===== config.mk =====
export PLATFORM = ihp-sg13g2
export DESIGN_NAME = bram_frame_ctrl
export DESIGN_NICKNAME = d
export VERILOG_FILES = /design/src/rtl/bram_frame_pkg.sv /design/src/rtl/bram_frame_skid.sv /design/src/rtl/bram_frame_ctrl.sv
export SDC_FILE = /design/constraint.sdc
export NUM_CORES = 1
export LEC_CHECK = 0
export BUFFER_PORTS_ARGS = -buffer_cell sg13g2_buf_4
export CORE_AREA = 22 22 160 95
export DETAILED_ROUTE_END_ITERATION = 8
export DIE_AREA = 0 0 182 117
export GPL_ROUTABILITY_DRIVEN = 0
export PLACE_DENSITY = 0.74
export SLEW_MARGIN = 20
export SYNTH_ARGS = -nofsm -noshare
export SYNTH_HDL_FRONTEND = slang
export SYNTH_SLANG_ARGS = --single-unit

===== constraint.sdc =====
create_clock -name clk -period 3.7 [get_ports clk]
set_clock_uncertainty 0.2 [all_clocks]
set_input_delay 0.555 -clock clk [delete_from_list [all_inputs] [get_ports clk]]
set_output_delay 0.555 -clock clk [all_outputs]
set_load 0.1 [all_outputs]

===== src/rtl/bram_frame_pkg.sv =====
// Shared types for the LLR BRAM frame controller: FSM state encoding and skid FIFO depth.
package bram_frame_pkg;
   typedef enum logic [1:0] {IDLE, LOAD, READ, DONE} state_t;
   localparam int FIFO_DEPTH = 2;
endpackage


===== src/rtl/bram_frame_skid.sv =====
// Two-entry skid FIFO holding {q1, q2, last} readback words ahead of the output handshake.
// Head is combinational from storage; a push while full is accepted only together with a pop.
module bram_frame_skid
   import bram_frame_pkg::*;
#(
   parameter int W = 17
) (
   input  logic         clk,
   input  logic         reset,
   input  logic         push,
   input  logic [W-1:0] push_data,
   input  logic         pop,
   output logic [W-1:0] head,
   output logic [1:0]   count,
   output logic         full,
   output logic         empty
);

   logic [W-1:0] mem [FIFO_DEPTH];
   logic         wr_ptr;
   logic         rd_ptr;
   logic         wr_en;
   logic         rd_en;

   assign full  = (count == 2'(FIFO_DEPTH));
   assign empty = (count == 2'd0);
   assign head  = mem[rd_ptr];
   assign rd_en = pop && !empty;
   assign wr_en = push && (!full || pop);

   always_ff @(posedge clk or negedge reset) begin
      if (!reset) begin
         for (int i = 0; i < FIFO_DEPTH; i++) begin
            mem[i] <= '0;
         end
         wr_ptr <= 1'b0;
         rd_ptr <= 1'b0;
         count  <= 2'd0;
      end else begin
         if (wr_en) begin
            mem[wr_ptr] <= push_data;
            wr_ptr      <= ~wr_ptr;
         end
         if (rd_en) begin
            rd_ptr <= ~rd_ptr;
         end
         count <= count + 2'(wr_en) - 2'(rd_en);
      end
   end

endmodule


===== src/rtl/bram_frame_ctrl.sv =====
// Loads one LLR frame into the BRAM from a valid/ready stream, then sweeps it back out on a second stream.
// Optional sticky protocol-error output when BRAM_FRAME_CTRL_ERR_EN is defined.
module bram_frame_ctrl
   import bram_frame_pkg::*;
#(
   parameter int DW    = 8,
   parameter int AW    = 4,
   parameter int DEPTH = 16
) (
   input  logic          clk,
   input  logic          reset,
   input  logic [DW-1:0] in_data,
   input  logic          in_valid,
   output logic          in_ready,
   output logic [DW-1:0] bram_data_in,
   output logic [AW-1:0] bram_addr,
   output logic          bram_write,
   input  logic [DW-1:0] bram_q1,
   input  logic [DW-1:0] bram_q2,
   output logic [DW-1:0] out_data1,
   output logic [DW-1:0] out_data2,
   output logic          out_valid,
   input  logic          out_ready,
   output logic          out_last,
   output logic          frame_done
`ifdef BRAM_FRAME_CTRL_ERR_EN
   ,
   output logic          err
`endif
);

   localparam int            FW   = 2 * DW + 1;
   localparam logic [AW-1:0] LAST = AW'(DEPTH - 1);

   state_t        state;
   state_t        state_nxt;
   logic [AW-1:0] wptr;
   logic [AW-1:0] rptr;
   logic          rd_done;
   logic          inflight;
   logic          inflight_last;
   logic          beat;
   logic          issue;
   logic          pop;
   logic [2:0]    occ;
   logic [FW-1:0] head;
   logic [1:0]    count;
   logic          full;
   logic          empty;

   assign beat = in_valid && (state == LOAD);
   assign pop  = out_valid && out_ready;
   // A same-cycle pop frees its slot, which keeps the sweep at one beat per cycle.
   assign occ  = 3'(count) + 3'(inflight) - 3'(pop);

   always_comb begin
      state_nxt    = state;
      in_ready     = 1'b0;
      bram_write   = 1'b0;
      bram_data_in = '0;
      bram_addr    = wptr;
      issue        = 1'b0;
      case (state)
         IDLE: state_nxt = LOAD;
         LOAD: begin
            in_ready = 1'b1;
            if (beat) begin
               bram_write   = 1'b1;
               bram_data_in = in_data;
               if (wptr == LAST) begin
                  state_nxt = READ;
               end
            end
         end
         READ: begin
            bram_addr = rptr;
            issue     = !rd_done && (occ < 3'(FIFO_DEPTH));
            if (pop && head[0]) begin
               state_nxt = DONE;
            end
         end
         DONE:    state_nxt = LOAD;
         default: state_nxt = IDLE;
      endcase
   end

   always_ff @(posedge clk or negedge reset) begin
      if (!reset) begin
         state         <= IDLE;
         wptr          <= '0;
         rptr          <= '0;
         rd_done       <= 1'b0;
         inflight      <= 1'b0;
         inflight_last <= 1'b0;
      end else begin
         state         <= state_nxt;
         inflight      <= issue;
         inflight_last <= issue && (rptr == LAST);
         if (beat) begin
            if (wptr == LAST) begin
               wptr    <= '0;
               rptr    <= '0;
               rd_done <= 1'b0;
            end else begin
               wptr <= wptr + 1'b1;
            end
         end
         if (issue) begin
            if (rptr == LAST) begin
               rd_done <= 1'b1;
            end else begin
               rptr <= rptr + 1'b1;
            end
         end
         if (state == DONE) begin
            wptr    <= '0;
            rptr    <= '0;
            rd_done <= 1'b0;
         end
      end
   end

   bram_frame_skid #(.W(FW)) u_skid (
      .clk       (clk),
      .reset     (reset),
      .push      (inflight),
      .push_data ({bram_q1, bram_q2, inflight_last}),
      .pop       (pop),
      .head      (head),
      .count     (count),
      .full      (full),
      .empty     (empty)
   );

   assign out_valid  = !empty;
   assign out_last   = out_valid && head[0];
   assign out_data1  = out_valid ? head[FW-1:DW+1] : '0;
   assign out_data2  = out_valid ? head[DW:1] : '0;
   assign frame_done = (state == DONE);

   skid_no_overflow: assert property (@(posedge clk) disable iff (!reset) inflight |-> (!full || pop));

`ifdef BRAM_FRAME_CTRL_ERR_EN
   logic err_set;
   assign err_set = (in_valid && (state == READ || state == DONE))
                 || (out_ready && !out_valid && state == READ);

   always_ff @(posedge clk or negedge reset) begin
      if (!reset) begin
         err <= 1'b0;
      end else if (err_set) begin
         err <= 1'b1;
      end
   end
`endif

endmodule

* Yosys cells after proc, flatten, opt, wreduce, memory -nomap -nowiden
Index checks and enable logic that the tools add are counted.
Storage, ports and cells: register bits after elaboration 51, output and inout port bits 33, word-level logic and storage cells 84
Operators by class: add/subtract/negate cells 6, magnitude comparators 4, equality and inequality tests 9, multiplexer cells 32, bitwise gates (word level) 4, reduce and logical (&&, ||, !) cells 18
Operators by type and width (count):
- 17-bit 2-to-1 mux | 4
- 4-bit 2-to-1 mux | 9
- 34-bit bitwise mux | 1
- 8-bit 2-to-1 mux | 4
- 17-bit demux with 1-bit select | 1
- 1-bit logical AND | 9
- 1-bit 2-to-1 mux | 9
- 4-bit by 1-bit adder with 4-bit output (second input constant) | 2
- 4-bit == test (second input constant) | 2
- 2-bit == test (second input constant) | 3
- 2-bit 2-to-1 mux | 3
- 2-bit case mux with 3 select lines | 1
- 2-bit >= comparator (second input constant) | 2
- 2-bit zero test | 2
- 2-bit inequality test (second input constant) | 2
- 1-bit inverter with 2-bit output | 2
- 2-bit by 1-bit adder with 3-bit output | 1
- 1-bit zero test | 3
- 3-bit by 2-bit less-than comparator with 1-bit output (second input constant) | 1
- 3-bit AND reduction | 1
- 3-bit by 1-bit subtractor with 3-bit output | 1
- 2-bit by 1-bit adder with 2-bit output | 1
- 2-bit by 1-bit == test with 1-bit output (second input constant) | 1
- 2-bit by 1-bit less-than comparator with 1-bit output (second input constant) | 1
- other kinds (6) | 7

* Depth between registers and ports, before layout
Gate-level depths: netlist of the first run.
depth in word-level cells 9, mapped depth 6, depth with buffers taken out 4

* Modules after synthesis
A second synthesis of the first run with hierarchy kept.
Second synthesis, totals: cells, all modules 223, area total of the unflattened synthesis 4742.7 um^2
Modules (own cells, without submodules):
- bram_frame_skid | instances 1, cells each 117, area an instance 3184.2 um^2, seq. area each 1861.6 um^2
- bram_frame_ctrl | instances 1, cells each 106, area an instance 1558.5 um^2, seq. area each 636.9 um^2

* Least setup slack after synthesis of the first run
Ideal clock, no wire load.
path type in2out, start point in in_valid, end point out bram_data_in[0], data arrival time 1575 ps, required time 2945 ps, slack 1370 ps, stages on the path 4, buffers on the path 1, path through nand3b_1 -> buf_1 -> inv_1 -> and2_1
Between the ends: cells in the longest elaborated chain, start to end 3
RTL lines:
- start, declared | RTL line bram_frame_ctrl.sv:13 | input logic in_valid,
- 1-bit logical AND | RTL line bram_frame_ctrl.sv:51 | assign beat = in_valid && (state == LOAD);
- 8-bit 2-to-1 mux | RTL line bram_frame_ctrl.sv:67 | if (beat) begin
- 8-bit 2-to-1 mux | RTL line bram_frame_ctrl.sv:63 | case (state)
- end, declared | RTL line bram_frame_ctrl.sv:15 | output logic [DW-1:0] bram_data_in,
Every way passes these cells.

* Worst setup path after layout of the first run
start point reg u_skid.rd_ptr, end point out out_data2[3]
Between the ends: cells in the longest elaborated chain, start to end 5
RTL lines:
- start, declared | RTL line bram_frame_skid.sv:21 | logic rd_ptr;
- start signal, assigned | RTL line bram_frame_skid.sv:45 | rd_ptr <= ~rd_ptr;
- 1-bit inverter with 2-bit output (not written as such) | RTL line bram_frame_skid.sv:27 | assign head = mem[rd_ptr];
- 17-bit 2-to-1 mux (not written as such) (3 in series) | RTL line bram_frame_skid.sv:27
- 8-bit 2-to-1 mux | RTL line bram_frame_ctrl.sv:138 | assign out_data2 = out_valid ? head[DW:1] : '0;
- end, declared | RTL line bram_frame_ctrl.sv:21 | output logic [DW-1:0] out_data2,
Every way passes these cells. The select of a mux whose other input is x is not followed.

==> key figures, run 1 <==
Outcome
  • Status: finished, final reports clean

Synthesis
  • Number of synthesized register bits: 51
  • Synth cell count leaders: 51 x dfrbpq_1, 28 x nand2_1, 23 x a21oi_1, 22 x mux2_1, 20 x nand2b_1
  • Cells after Synth: 242
  • Yosys top cell area share: 0.5451
  • Most common cell in the netlist: dfrbpq_1
  • Top cells by area, synth: dfrbpq_1 55%, mux2_1 8.7%, mux2_2 6.1%, a21oi_1 4.6%, nand2_1 4.4%
  • Synth Warn #: 1
  • Sequential area share after synthesis: 0.5451
  • Mapped Area: 4583 um^2
  • Number of unique standard cell types used by synthesis: 26
  • Synth Area per Inst: 18.94 um^2
  • Top FF cell, synth: dfrbpq_1
  • Synth Net Count: 270
  • Cell taking the most area after synthesis: dfrbpq_1

CTS
  • H-tree levels: 3
  • CTS Sinks: 51
  • Root buffer cell: buf_4
  • Latest clock arrival within the worst-skew pair: 230 ps
  • CTS tree: done
  • Num CTS Buffers: 9
  • # hold bufs at CTS: 0
  • CTS Buffer Depth: 2
  • Clock slew at reported path FFs: 50 ps
  • Post-CTS sizing: 0
  • Post-CTS Setup Inserts: 0

Critical path
  • Crit path launch type: register
  • Crit-path max cell delay: 260 ps
  • Worst Reg2Reg Path Length in Cells: 5
  • Crit path DAT: 1450 ps
  • Max stage delay cell, worst path: dfrbpq_1
  • Critical R2R Launch: u_skid.count[1]
  • Critical Path RT: 2940 ps
  • WS Path Type: reg -> out
  • Top cell by count, worst path: buf_1
  • R2R Path End: u_skid.mem[33]
  • Reg2reg setup slack: 2290 ps
  • Element type at the critical path end: output pin
  • Critical path cell sequence: buf_1, buf_1, buf_1, buf_1, nand2_1, a21oi_1, buf_4
  • Crit Path Max Fanout: 8

Detailed routing
  • Via density per instance: 5.886
  • # DRC: 0
  • Vias: 1,913
  • Drt total wl: 8631 um
  • DRT Pass-1 Iters: 4
  • DRT Metal2 WL: 4696 um
  • Antenna Violating Nets Remaining: 0
  • Routed wl Metal3: 3893 um
  • Routed wl Metal4: 41 um
  • WL per Instance: 26.56 um
  • Initial drt markers: 55

Placement
  • Detailed Place HPWL: 6920 um
  • Placed Cells: 311
  • I/O Buffers: 60

GRT
  • Total track usage: 0.05500
  • Pin count of the biggest net entering global routing: 9
  • First-pass GRT wire length: 13,300 um
  • Congestion Overflow GR: 0
  • Vias in the first global route: 2,052
  • Initial antenna violation count: 0

Power and ir drop
  • Pwr per Cell Area: 225.6 nW/um^2
  • Power share of the clock group: 0.165
  • Gate power share: 0.204
  • Switch Pwr: 0.2978 mW
  • VDD IR max: 0.002674 V
  • P_int: 0.9751 mW
  • Switch share: 0.2339
  • Sequential power share: 0.631
  • Cell leakage power: 301.7 nW

Timing
  • Tcrit/Tclk final: 0.5952
  • Unrepaired setup endpoints after global routing: false
  • Final setup violation count: 0
  • Post-layout min period: 2202 ps
  • Max Slew Vio Count: 0
  • Max-fanout violation count: 0
  • Final Hold Fails: 0
  • Setup TNS: 0 ps
  • FMAX: 0.4541 GHz
  • Slew of the pin with the lowest slew margin: 306.5 ps
  • Rel. slew slack: 0.8778

Die
  • Row count: 19
  • Die area: 21,290 um^2
  • Tapcell Cnt: 0
  • Core ar.: 9894 um^2
  • Chip Width: 182 um
  • Die height: 117 um
  • I/O pin total: 61
  • Initial core utilization: 0.4632

Hold path
  • Hold Path Depth: 1
  • HP Class: reg -> reg
  • Hold Crit Endpoint: u_skid.wr_ptr
  • Hold path startpoint: u_skid.wr_ptr

Cells and area
  • Area Growth Syn to Fin: 23.16%
  • Share of layout cells above drive strength 1: 0.2646
  • Ant. Diodes: 0
  • Fin nets: 350
  • Final cell count without fillers: 325

Flow run
  • Max-Cap Viols: 0
## logic make-up after synthesis
family | after synthesis | synth area share
AND/OR/NAND/NOR | 93 | 0.1785
multiplexers | 36 | 0.1481
flip-flops | 51 | 0.5451
XOR/XNOR | 5 | 0.01584
buffers and inverters | 18 | 0.03246
AO/OA/AOI/OAI | 39 | 0.07995
## metrics by stage
step	setup slack [ps]	hold WS [ps]	total power, mW	area [um^2]	utilization
3_5_place_dp	1507	99.40	1.076	5487	0.5546
2_1_floorplan	1370	81.08	0.9922	4583	-
4_1_cts	1476	116.0	1.283	5645	0.5705
5_1_grt	1361	131.0	1.315	5645	0.5705
6_report	1498	114.5	1.273	5645	0.5705
3_3_place_gp	1628	92.20	1.073	5487	0.5546
## metal layers
layer   share of wire  track usage  vias to the layer above
Metal1              -            -                     1034
Metal2           0.54       0.1315                      869
Metal3           0.45      0.09298                       10
Metal4         0.0048            0                        0
Metal5              0            0                        -
## state kept, by name (all words and copies together), names as in the netlist
signal	count
u_skid.rd_ptr	1
u_skid.mem	34
u_skid.wr_ptr	1
inflight	1
state	2
wptr	4
rptr	4
rd_done	1
inflight_last	1
u_skid.count	2
## layout by cell type, fill, tap and decap left out, types with 4 or more instances in the layout
cell / count
nand3_1: 6
nand4_1: 4
nand2_1: 28
and2_1: 10
a21oi_1: 23
nand2b_1: 20
buf_4: 69
buf_1: 19
o21ai_1: 11
inv_1: 13
dfrbpq_1: 51
mux2_1: 22
nor2_1: 10
mux2_2: 14
xnor2_1: 4
## power by group through the flow
stage / combinational, mW / sequential (mW) / clock (mW)
after global placement: 0.261 / 0.812 / 0
after CTS: 0.262 / 0.803 / 0.217
after global routing: 0.274 / 0.805 / 0.236
final: 0.260 / 0.803 / 0.210
after floorplan: 0.189 / 0.803 / 0
after detailed placement: 0.262 / 0.814 / 0
## critical path: cells and delay by family (launching register included)
family | cells | cell delay, ps
compound gates | 1 | 90
simple gates | 1 | 80
flops | 1 | 260
buf+inv | 5 | 790
## area by class of cell
type | instances | area (um^2)
Clock buffer | 9 | 130.6
Timing Repair Buffer | 79 | 1009
Inverter | 8 | 43.55
Fill cell | 522 | 4249
Multi-Input combinational cell | 173 | 1936
Sequential cell | 51 | 2498
Clock inverter | 5 | 27.22
## how the worst max path moves through the flow
stage / start / end
after global placement: in_valid / bram_data_in[1]
after global routing: u_skid.rd_ptr / out_data2[1]
after CTS: u_skid.rd_ptr / out_data2[3]
final: u_skid.rd_ptr / out_data2[3]
after detailed placement: in_valid / bram_data_in[1]
after floorplan: in_valid / bram_data_in[0]
(Power assumes the default switching activity.)
==> run 2, diff against run 1 <==
- ABC_AREA: default -> 1
- PLACE_DENSITY: 0.74 -> 0.77
- clock period: 3.7 -> 1.95 ns (I/O delays scaled with it)
==> run 2 against run 1 <==
Net effect:
- clock-buffer cell count unchanged
- total power increased to 3.4 times the previous value
- sequential power increased to 2.7 times the previous value
- critical path depth decreased by 1
- flip-flop and latch count unchanged
- global-route usage increased by 0.16 points
- final cell count increased by 19%
- utilization increased by 1.5 points
- largest power group unchanged
- highest routed layer unchanged
==> key figures, run 2 <==
Outcome
  • Status: finished, final reports clean

Critical path
  • Critical path cell sequence: nor2_1, inv_1, buf_1, o21ai_1, a21oi_1, buf_4
  • Crit path DAT: 1260 ps
  • Critical Path RT: 1460 ps
  • Max stage delay cell, worst path: dfrbpq_1
  • Element type at the critical path end: output pin
  • Cell class contributing the biggest share of worst-path delay: buffers and inverters
  • WS Path Type: reg -> out
  • Critical path buffer and inverter count: 3
  • Crit-path max cell delay: 220 ps
  • Crit Path Max Fanout: 8
  • Crit path launch type: register

Cells and area
  • Area Growth Syn to Fin: 26.53%
  • Final cell count without fillers: 388
  • Fin nets: 413
  • Top reg by flops: u_skid.mem
  • Max reg flops: 34
  • Commonest non-fill, non-tap cell in the layout: buf_4
  • Commonest cells after routing, fill and taps aside: 70 x buf_4, 54 x o21ai_1, 52 x inv_1, 51 x dfrbpq_1, 46 x nand2_1
  • Share of layout cells above drive strength 1: 0.2912
  • Registers with the most flip-flops: u_skid.mem (34), rptr (4), wptr (4)
  • Ant. Diodes: 0

Timing
  • Post-layout min period: 1757 ps
  • Final Hold Fails: 0
  • FMAX: 0.5692 GHz
  • Slew of the pin with the lowest slew margin: 279.1 ps
  • Rel. slew slack: 0.8887
  • Max-fanout violation count: 0
  • Unrepaired setup endpoints after global routing: false
  • Tcrit/Tclk final: 0.9010
  • Final setup violation count: 0
  • Max Slew Vio Count: 0

CTS
  • CTS Buffer Depth: 2
  • Num CTS Buffers: 9
  • CTS tree: done
  • Post-CTS sizing: 0
  • Clock slew at reported path FFs: 50 ps
  • CTS Sinks: 51
  • Latest clock arrival within the worst-skew pair: 230 ps
  • Root buffer cell: buf_4
  • # hold bufs at CTS: 0
  • H-tree levels: 3
  • Post-CTS Setup Inserts: 0

Synthesis
  • Most common cell in the netlist: o21ai_1
  • Yosys top cell area share: 0.5453
  • Number of unique standard cell types used by synthesis: 24
  • Synth Area per Inst: 15.37 um^2
  • Synth Net Count: 326
  • Top cells by area, synth: dfrbpq_1 55%, o21ai_1 11%, nand2_1 7.3%, inv_1 5.6%, a21oi_1 4.4%
  • Synth cell count leaders: 54 x o21ai_1, 51 x dfrbpq_1, 47 x inv_1, 46 x nand2_1, 22 x a21oi_1
  • Number of synthesized register bits: 51
  • Mapped Area: 4581 um^2
  • Cells after Synth: 298
  • Sequential area share after synthesis: 0.5453
  • Cell taking the most area after synthesis: dfrbpq_1
  • Synth Warn #: 1
  • Top FF cell, synth: dfrbpq_1

GRT
  • First-pass GRT wire length: 13,880 um
  • Congestion Overflow GR: 0
  • Pin count of the biggest net entering global routing: 9
  • Total track usage: 0.05662
  • Vias in the first global route: 2,272
  • Initial antenna violation count: 0

Detailed routing
  • Routed wl Metal4: 127 um
  • WL per Instance: 22.02 um
  • Vias: 2,081
  • Via density per instance: 5.363
  • DRT Pass-1 Iters: 4
  • Drt total wl: 8544 um
  • # DRC: 0
  • DR top layer: Metal4
  • Routed wl Metal3: 3696 um
  • Antenna Violating Nets Remaining: 0
  • Initial drt markers: 57
  • DRT Metal2 WL: 4720 um

Power and ir drop
  • Pwr per Cell Area: 741.5 nW/um^2
  • Cell leakage power: 295.0 nW
  • Pwr Total: 4.299 mW
  • VDD IR max: 0.009954 V

Placement
  • Detailed Place HPWL: 7034 um
  • I/O Buffers: 60
  • Placed Cells: 374

Die
  • Tapcell Cnt: 0
  • I/O pin total: 61
  • Die area: 21,290 um^2
  • Initial core utilization: 0.4630
  • Row count: 19
  • Core ar.: 9894 um^2
  • Chip Width: 182 um
  • Die height: 117 um

Hold path
  • HP Class: in -> reg

Flow run
  • Max-Cap Viols: 0
==> run 2: logic make-up after synthesis <==
family                 after synthesis  share of synthesized area
AND/OR/NAND/NOR                     94                     0.1723
AO/OA/AOI/OAI                       80                     0.1628
buffers and inverters               65                    0.09267
flip-flops                          51                     0.5453
XOR/XNOR                             6                    0.01901
multiplexers                         2                   0.007921
==> run 2: worst reg2reg max path, delay by kind of cell, from the launching register on <==
kind	cells	stage delay, ps
AO/OA/AOI/OAI	1	40
AND/OR/NAND/NOR	4	420
buffers and inverters	3	360
flip-flops	1	220
==> run 2: area by class of cell <==
cell class              count  area [um^2]
repair buffers             89         1090
clock buffers               9        130.6
fillers                   534         4097
flip-flops and latches     51         2498
inverters                  52        313.9
multi-input cells         182         1736
clock inverters             5        27.22
==> run 2: layer usage <==
layer   global-route usage  vias to the layer above
Metal1                   -                     1157
Metal2              0.1434                      901
Metal5                   0                        -
Metal4                   0                        0
Metal3             0.08959                       23
==> run 2: report_power, final <==
group / switching, mW / total, mW / internal [mW]
registers: 0.177 / 2.16 / 1.98
logic: 1.24 / 1.74 / 0.501
clock network: 0.220 / 0.398 / 0.178
==> run 2: through the flow <==
step | hold slack, ps | instance area [um^2] | util | setup WS, ps | setup TNS (ps)
after floorplan | 67.88 | 4674 | - | -24.02 | -192.2
after global placement | 77.57 | 5639 | 0.5700 | 384.9 | 0
after detailed placement | 82.15 | 5639 | 0.5700 | 352.7 | 0
after CTS | 32.18 | 5797 | 0.5859 | 166.3 | 0
after global routing | 24.62 | 5797 | 0.5859 | 78.39 | 0
final | 44.48 | 5797 | 0.5859 | 193.1 | 0
==> run 2: final timing paths <==
kind / endpoint / from / slack (ps) / depth (start not counted)
worst min-delay path: u_skid.mem[22] / bram_q2[4] / 40 / 3
min in group asynchronous: u_skid.mem[21] / reset / 50 / 1
worst max-delay path: out_data1[1] / u_skid.count[1] / 190 / 6
worst max register to register: u_skid.mem[26] / u_skid.count[1] / 590 / 8
max in group asynchronous: wptr[3] / reset / 960 / 3
worst min register to register: u_skid.mem[28] / u_skid.mem[28] / 90 / 2
==> run 3, diff against run 2 <==
- BUFFER_PORTS_ARGS: -buffer_cell sg13g2_buf_4 -> default
- CTS_CLUSTER_DIAMETER: default -> 30
- DONT_BUFFER_PORTS: default -> 1
- HOLD_SLACK_MARGIN: default -> 0.05
- PLACE_DENSITY: 0.77 -> 0.69
==> run 3 against run 2 <==
Net effect:
- clock-buffer cell count unchanged
- sequential share of layout area is 1.1 points higher
- utilization down 1.4 points
- total power up 0.11%
- global-route usage is 0.079 points higher
- sequential power hardly changed
- the run now ends with fanout limit unresolved
- flip-flop and latch count is the same
- maximum frequency is 6.1% lower
- register-to-register slack worse by 80 ps
==> key figures, run 3 (synthesized netlist as in run 2, its figures left out) <==
Placement
  • Placed Cells: 334
  • Detailed Place HPWL: 6691 um
  • I/O Buffers: 0
  • Placed cell area: 5162 um^2
  • DP Worst Slack: 418.5 ps

Power and ir drop
  • Gate power share: 0.404
  • Sequential power share: 0.500
  • VDD IR max: 0.01142 V
  • Switch share: 0.3847
  • Pwr per Cell Area: 760.5 nW/um^2
  • Switch Pwr: 1.656 mW
  • Power share of the clock group: 0.096
  • P_int: 2.648 mW
  • Pwr Total: 4.304 mW
  • Cell leakage power: 304.6 nW

Cells and area
  • Max reg flops: 34
  • Fin nets: 392
  • Registers with the most flip-flops: u_skid.mem (34), rptr (4), wptr (4)
  • Ant. Diodes: 0
  • # fillers: 544
  • Commonest non-fill, non-tap cell in the layout: o21ai_1
  • Final cell count without fillers: 367
  • Share of layout cells above drive strength 1: 0.2207
  • Area Growth Syn to Fin: 23.52%
  • Commonest cells after routing, fill and taps aside: 54 x o21ai_1, 52 x inv_1, 51 x dfrbpq_1, 46 x nand2_1, 20 x buf_1
  • Top reg by flops: u_skid.mem
  • Final Cell Area: 5659 um^2

Hold path
  • HP Class: in -> reg
  • Hold Path Depth: 3
  • Hold path startpoint: out_ready

Timing
  • Max-fanout violation count: 1
  • Slew of the pin with the lowest slew margin: 460.2 ps
  • PnR worst setup slack: 78.71 ps
  • FMAX: 0.5344 GHz
  • Final setup violation count: 0
  • Final Hold Fails: 0
  • Post-layout min period: 1871 ps
  • Tcrit/Tclk final: 0.9596
  • Rel. slew slack: 0.8164
  • Max Slew Vio Count: 0
  • Setup TNS: 0 ps
  • Unrepaired setup endpoints after global routing: false

Outcome
  • Violated checks: fanout limit
  • Status: finished with violations

Detailed routing
  • Drt total wl: 8912 um
  • Antenna Violating Nets Remaining: 0
  • # DRC: 0
  • Initial drt markers: 55
  • DRT Pass-1 Iters: 4
  • DRT Metal2 WL: 4848 um
  • Via density per instance: 5.747
  • Vias: 2,109
  • Routed wl Metal3: 3989 um
  • WL per Instance: 24.28 um
  • Routed wl Metal4: 73 um

Die
  • Initial core utilization: 0.4630
  • I/O pin total: 61
  • Tapcell Cnt: 0
  • Row count: 19
  • Chip Width: 182 um
  • Die area: 21,290 um^2
  • Die height: 117 um
  • Core ar.: 9894 um^2

CTS
  • H-tree levels: 3
  • Root buffer cell: buf_4
  • CTS tree: done
  • CTS Sinks: 51
  • Post-CTS sizing: 0
  • Clock slew at reported path FFs: 50 ps
  • Num CTS Buffers: 9
  • Post-CTS Setup Inserts: 0
  • Latest clock arrival within the worst-skew pair: 230 ps
  • CTS Buffer Depth: 2

Critical path
  • CP startpoint: in_valid
  • Crit path launch type: input pin
  • Critical R2R Launch: state[1]
  • Element type at the critical path end: output pin
  • Crit Path Max Fanout: 8
  • Critical Path RT: 1460 ps
  • Crit path DAT: 1380 ps
  • WS Path Type: in -> out
  • Worst Reg2Reg Path Length in Cells: 6

GRT
  • Initial antenna violation count: 0
  • Congestion Overflow GR: 0
  • First-pass GRT wire length: 14,080 um
  • Vias in the first global route: 2,172
  • Pin count of the biggest net entering global routing: 52
  • Total track usage: 0.05740

Flow run
  • Max-Cap Viols: 0
run 3: cell types whose count changed in the layout (fill, tap and decap cells not counted):
cell,delta
buf_4,-58
buf_16,+1
buf_1,-7
dlygate4sd3_1,+18
buf_2,+12
buf_8,+13
run 3: power groups by stage:
stage	logic (mW)	clock network, mW	registers [mW]
2_1_floorplan	1.31	0	2.12
3_3_place_gp	1.68	0	2.16
3_5_place_dp	1.71	0	2.17
4_1_cts	1.74	0.420	2.16
5_1_grt	1.85	0.460	2.19
6_report	1.74	0.412	2.15
run 3: metrics by stage:
stage	hold WS, ps	util
floorplan	67.88	-
global placement	77.19	0.5217
detailed placement	82.09	0.5217
CTS	-31.23	0.5657
global route	72.19	0.5720
finish	64.31	0.5720
run 3: timing repair:
item	4_1_cts	5_1_grt
hold buffers	17	2
setup endpoints to repair	0	0
endpoints found under the hold margin	84	51
run 3: path summary, 6_finish.rpt:
| kind | to | slack (ps) |
|---|---|---|
| worst max-delay path | bram_data_in[6] | 80 |
| worst min-delay path | u_skid.rd_ptr | 60 |
| worst max register to register | wptr[3] | 510 |
| worst min register to register | u_skid.mem[3] | 100 |
| max in group asynchronous | rptr[2] | 970 |
| min in group asynchronous | u_skid.mem[22] | 530 |
run 3: routing by layer:
layer / track usage / vias to the layer above / part of all wire
Metal5: 0 / - / 0
Metal3: 0.09573 / 22 / 0.45
Metal4: 0 / 0 / 0.0082
Metal1: - / 1119 / -
Metal2: 0.1390 / 968 / 0.54
run 3: final cells by class:
cell class                      count  area (um^2)  area share
Inverter                           52        313.9     0.05547
Clock inverter                      5        27.22    0.004809
Sequential cell                    51         2498      0.4415
Timing Repair Buffer               68        952.6      0.1683
Multi-Input combinational cell    182         1736      0.3068
Clock buffer                        9        130.6     0.02308
run 3: worst max-delay path, stage by stage:
cell	delay (ps)
dlygate4sd3_1	410
inv_8	40
nor3_2	180
inv_4	60
buf_1	180
nor2b_2	90
buf_8	120
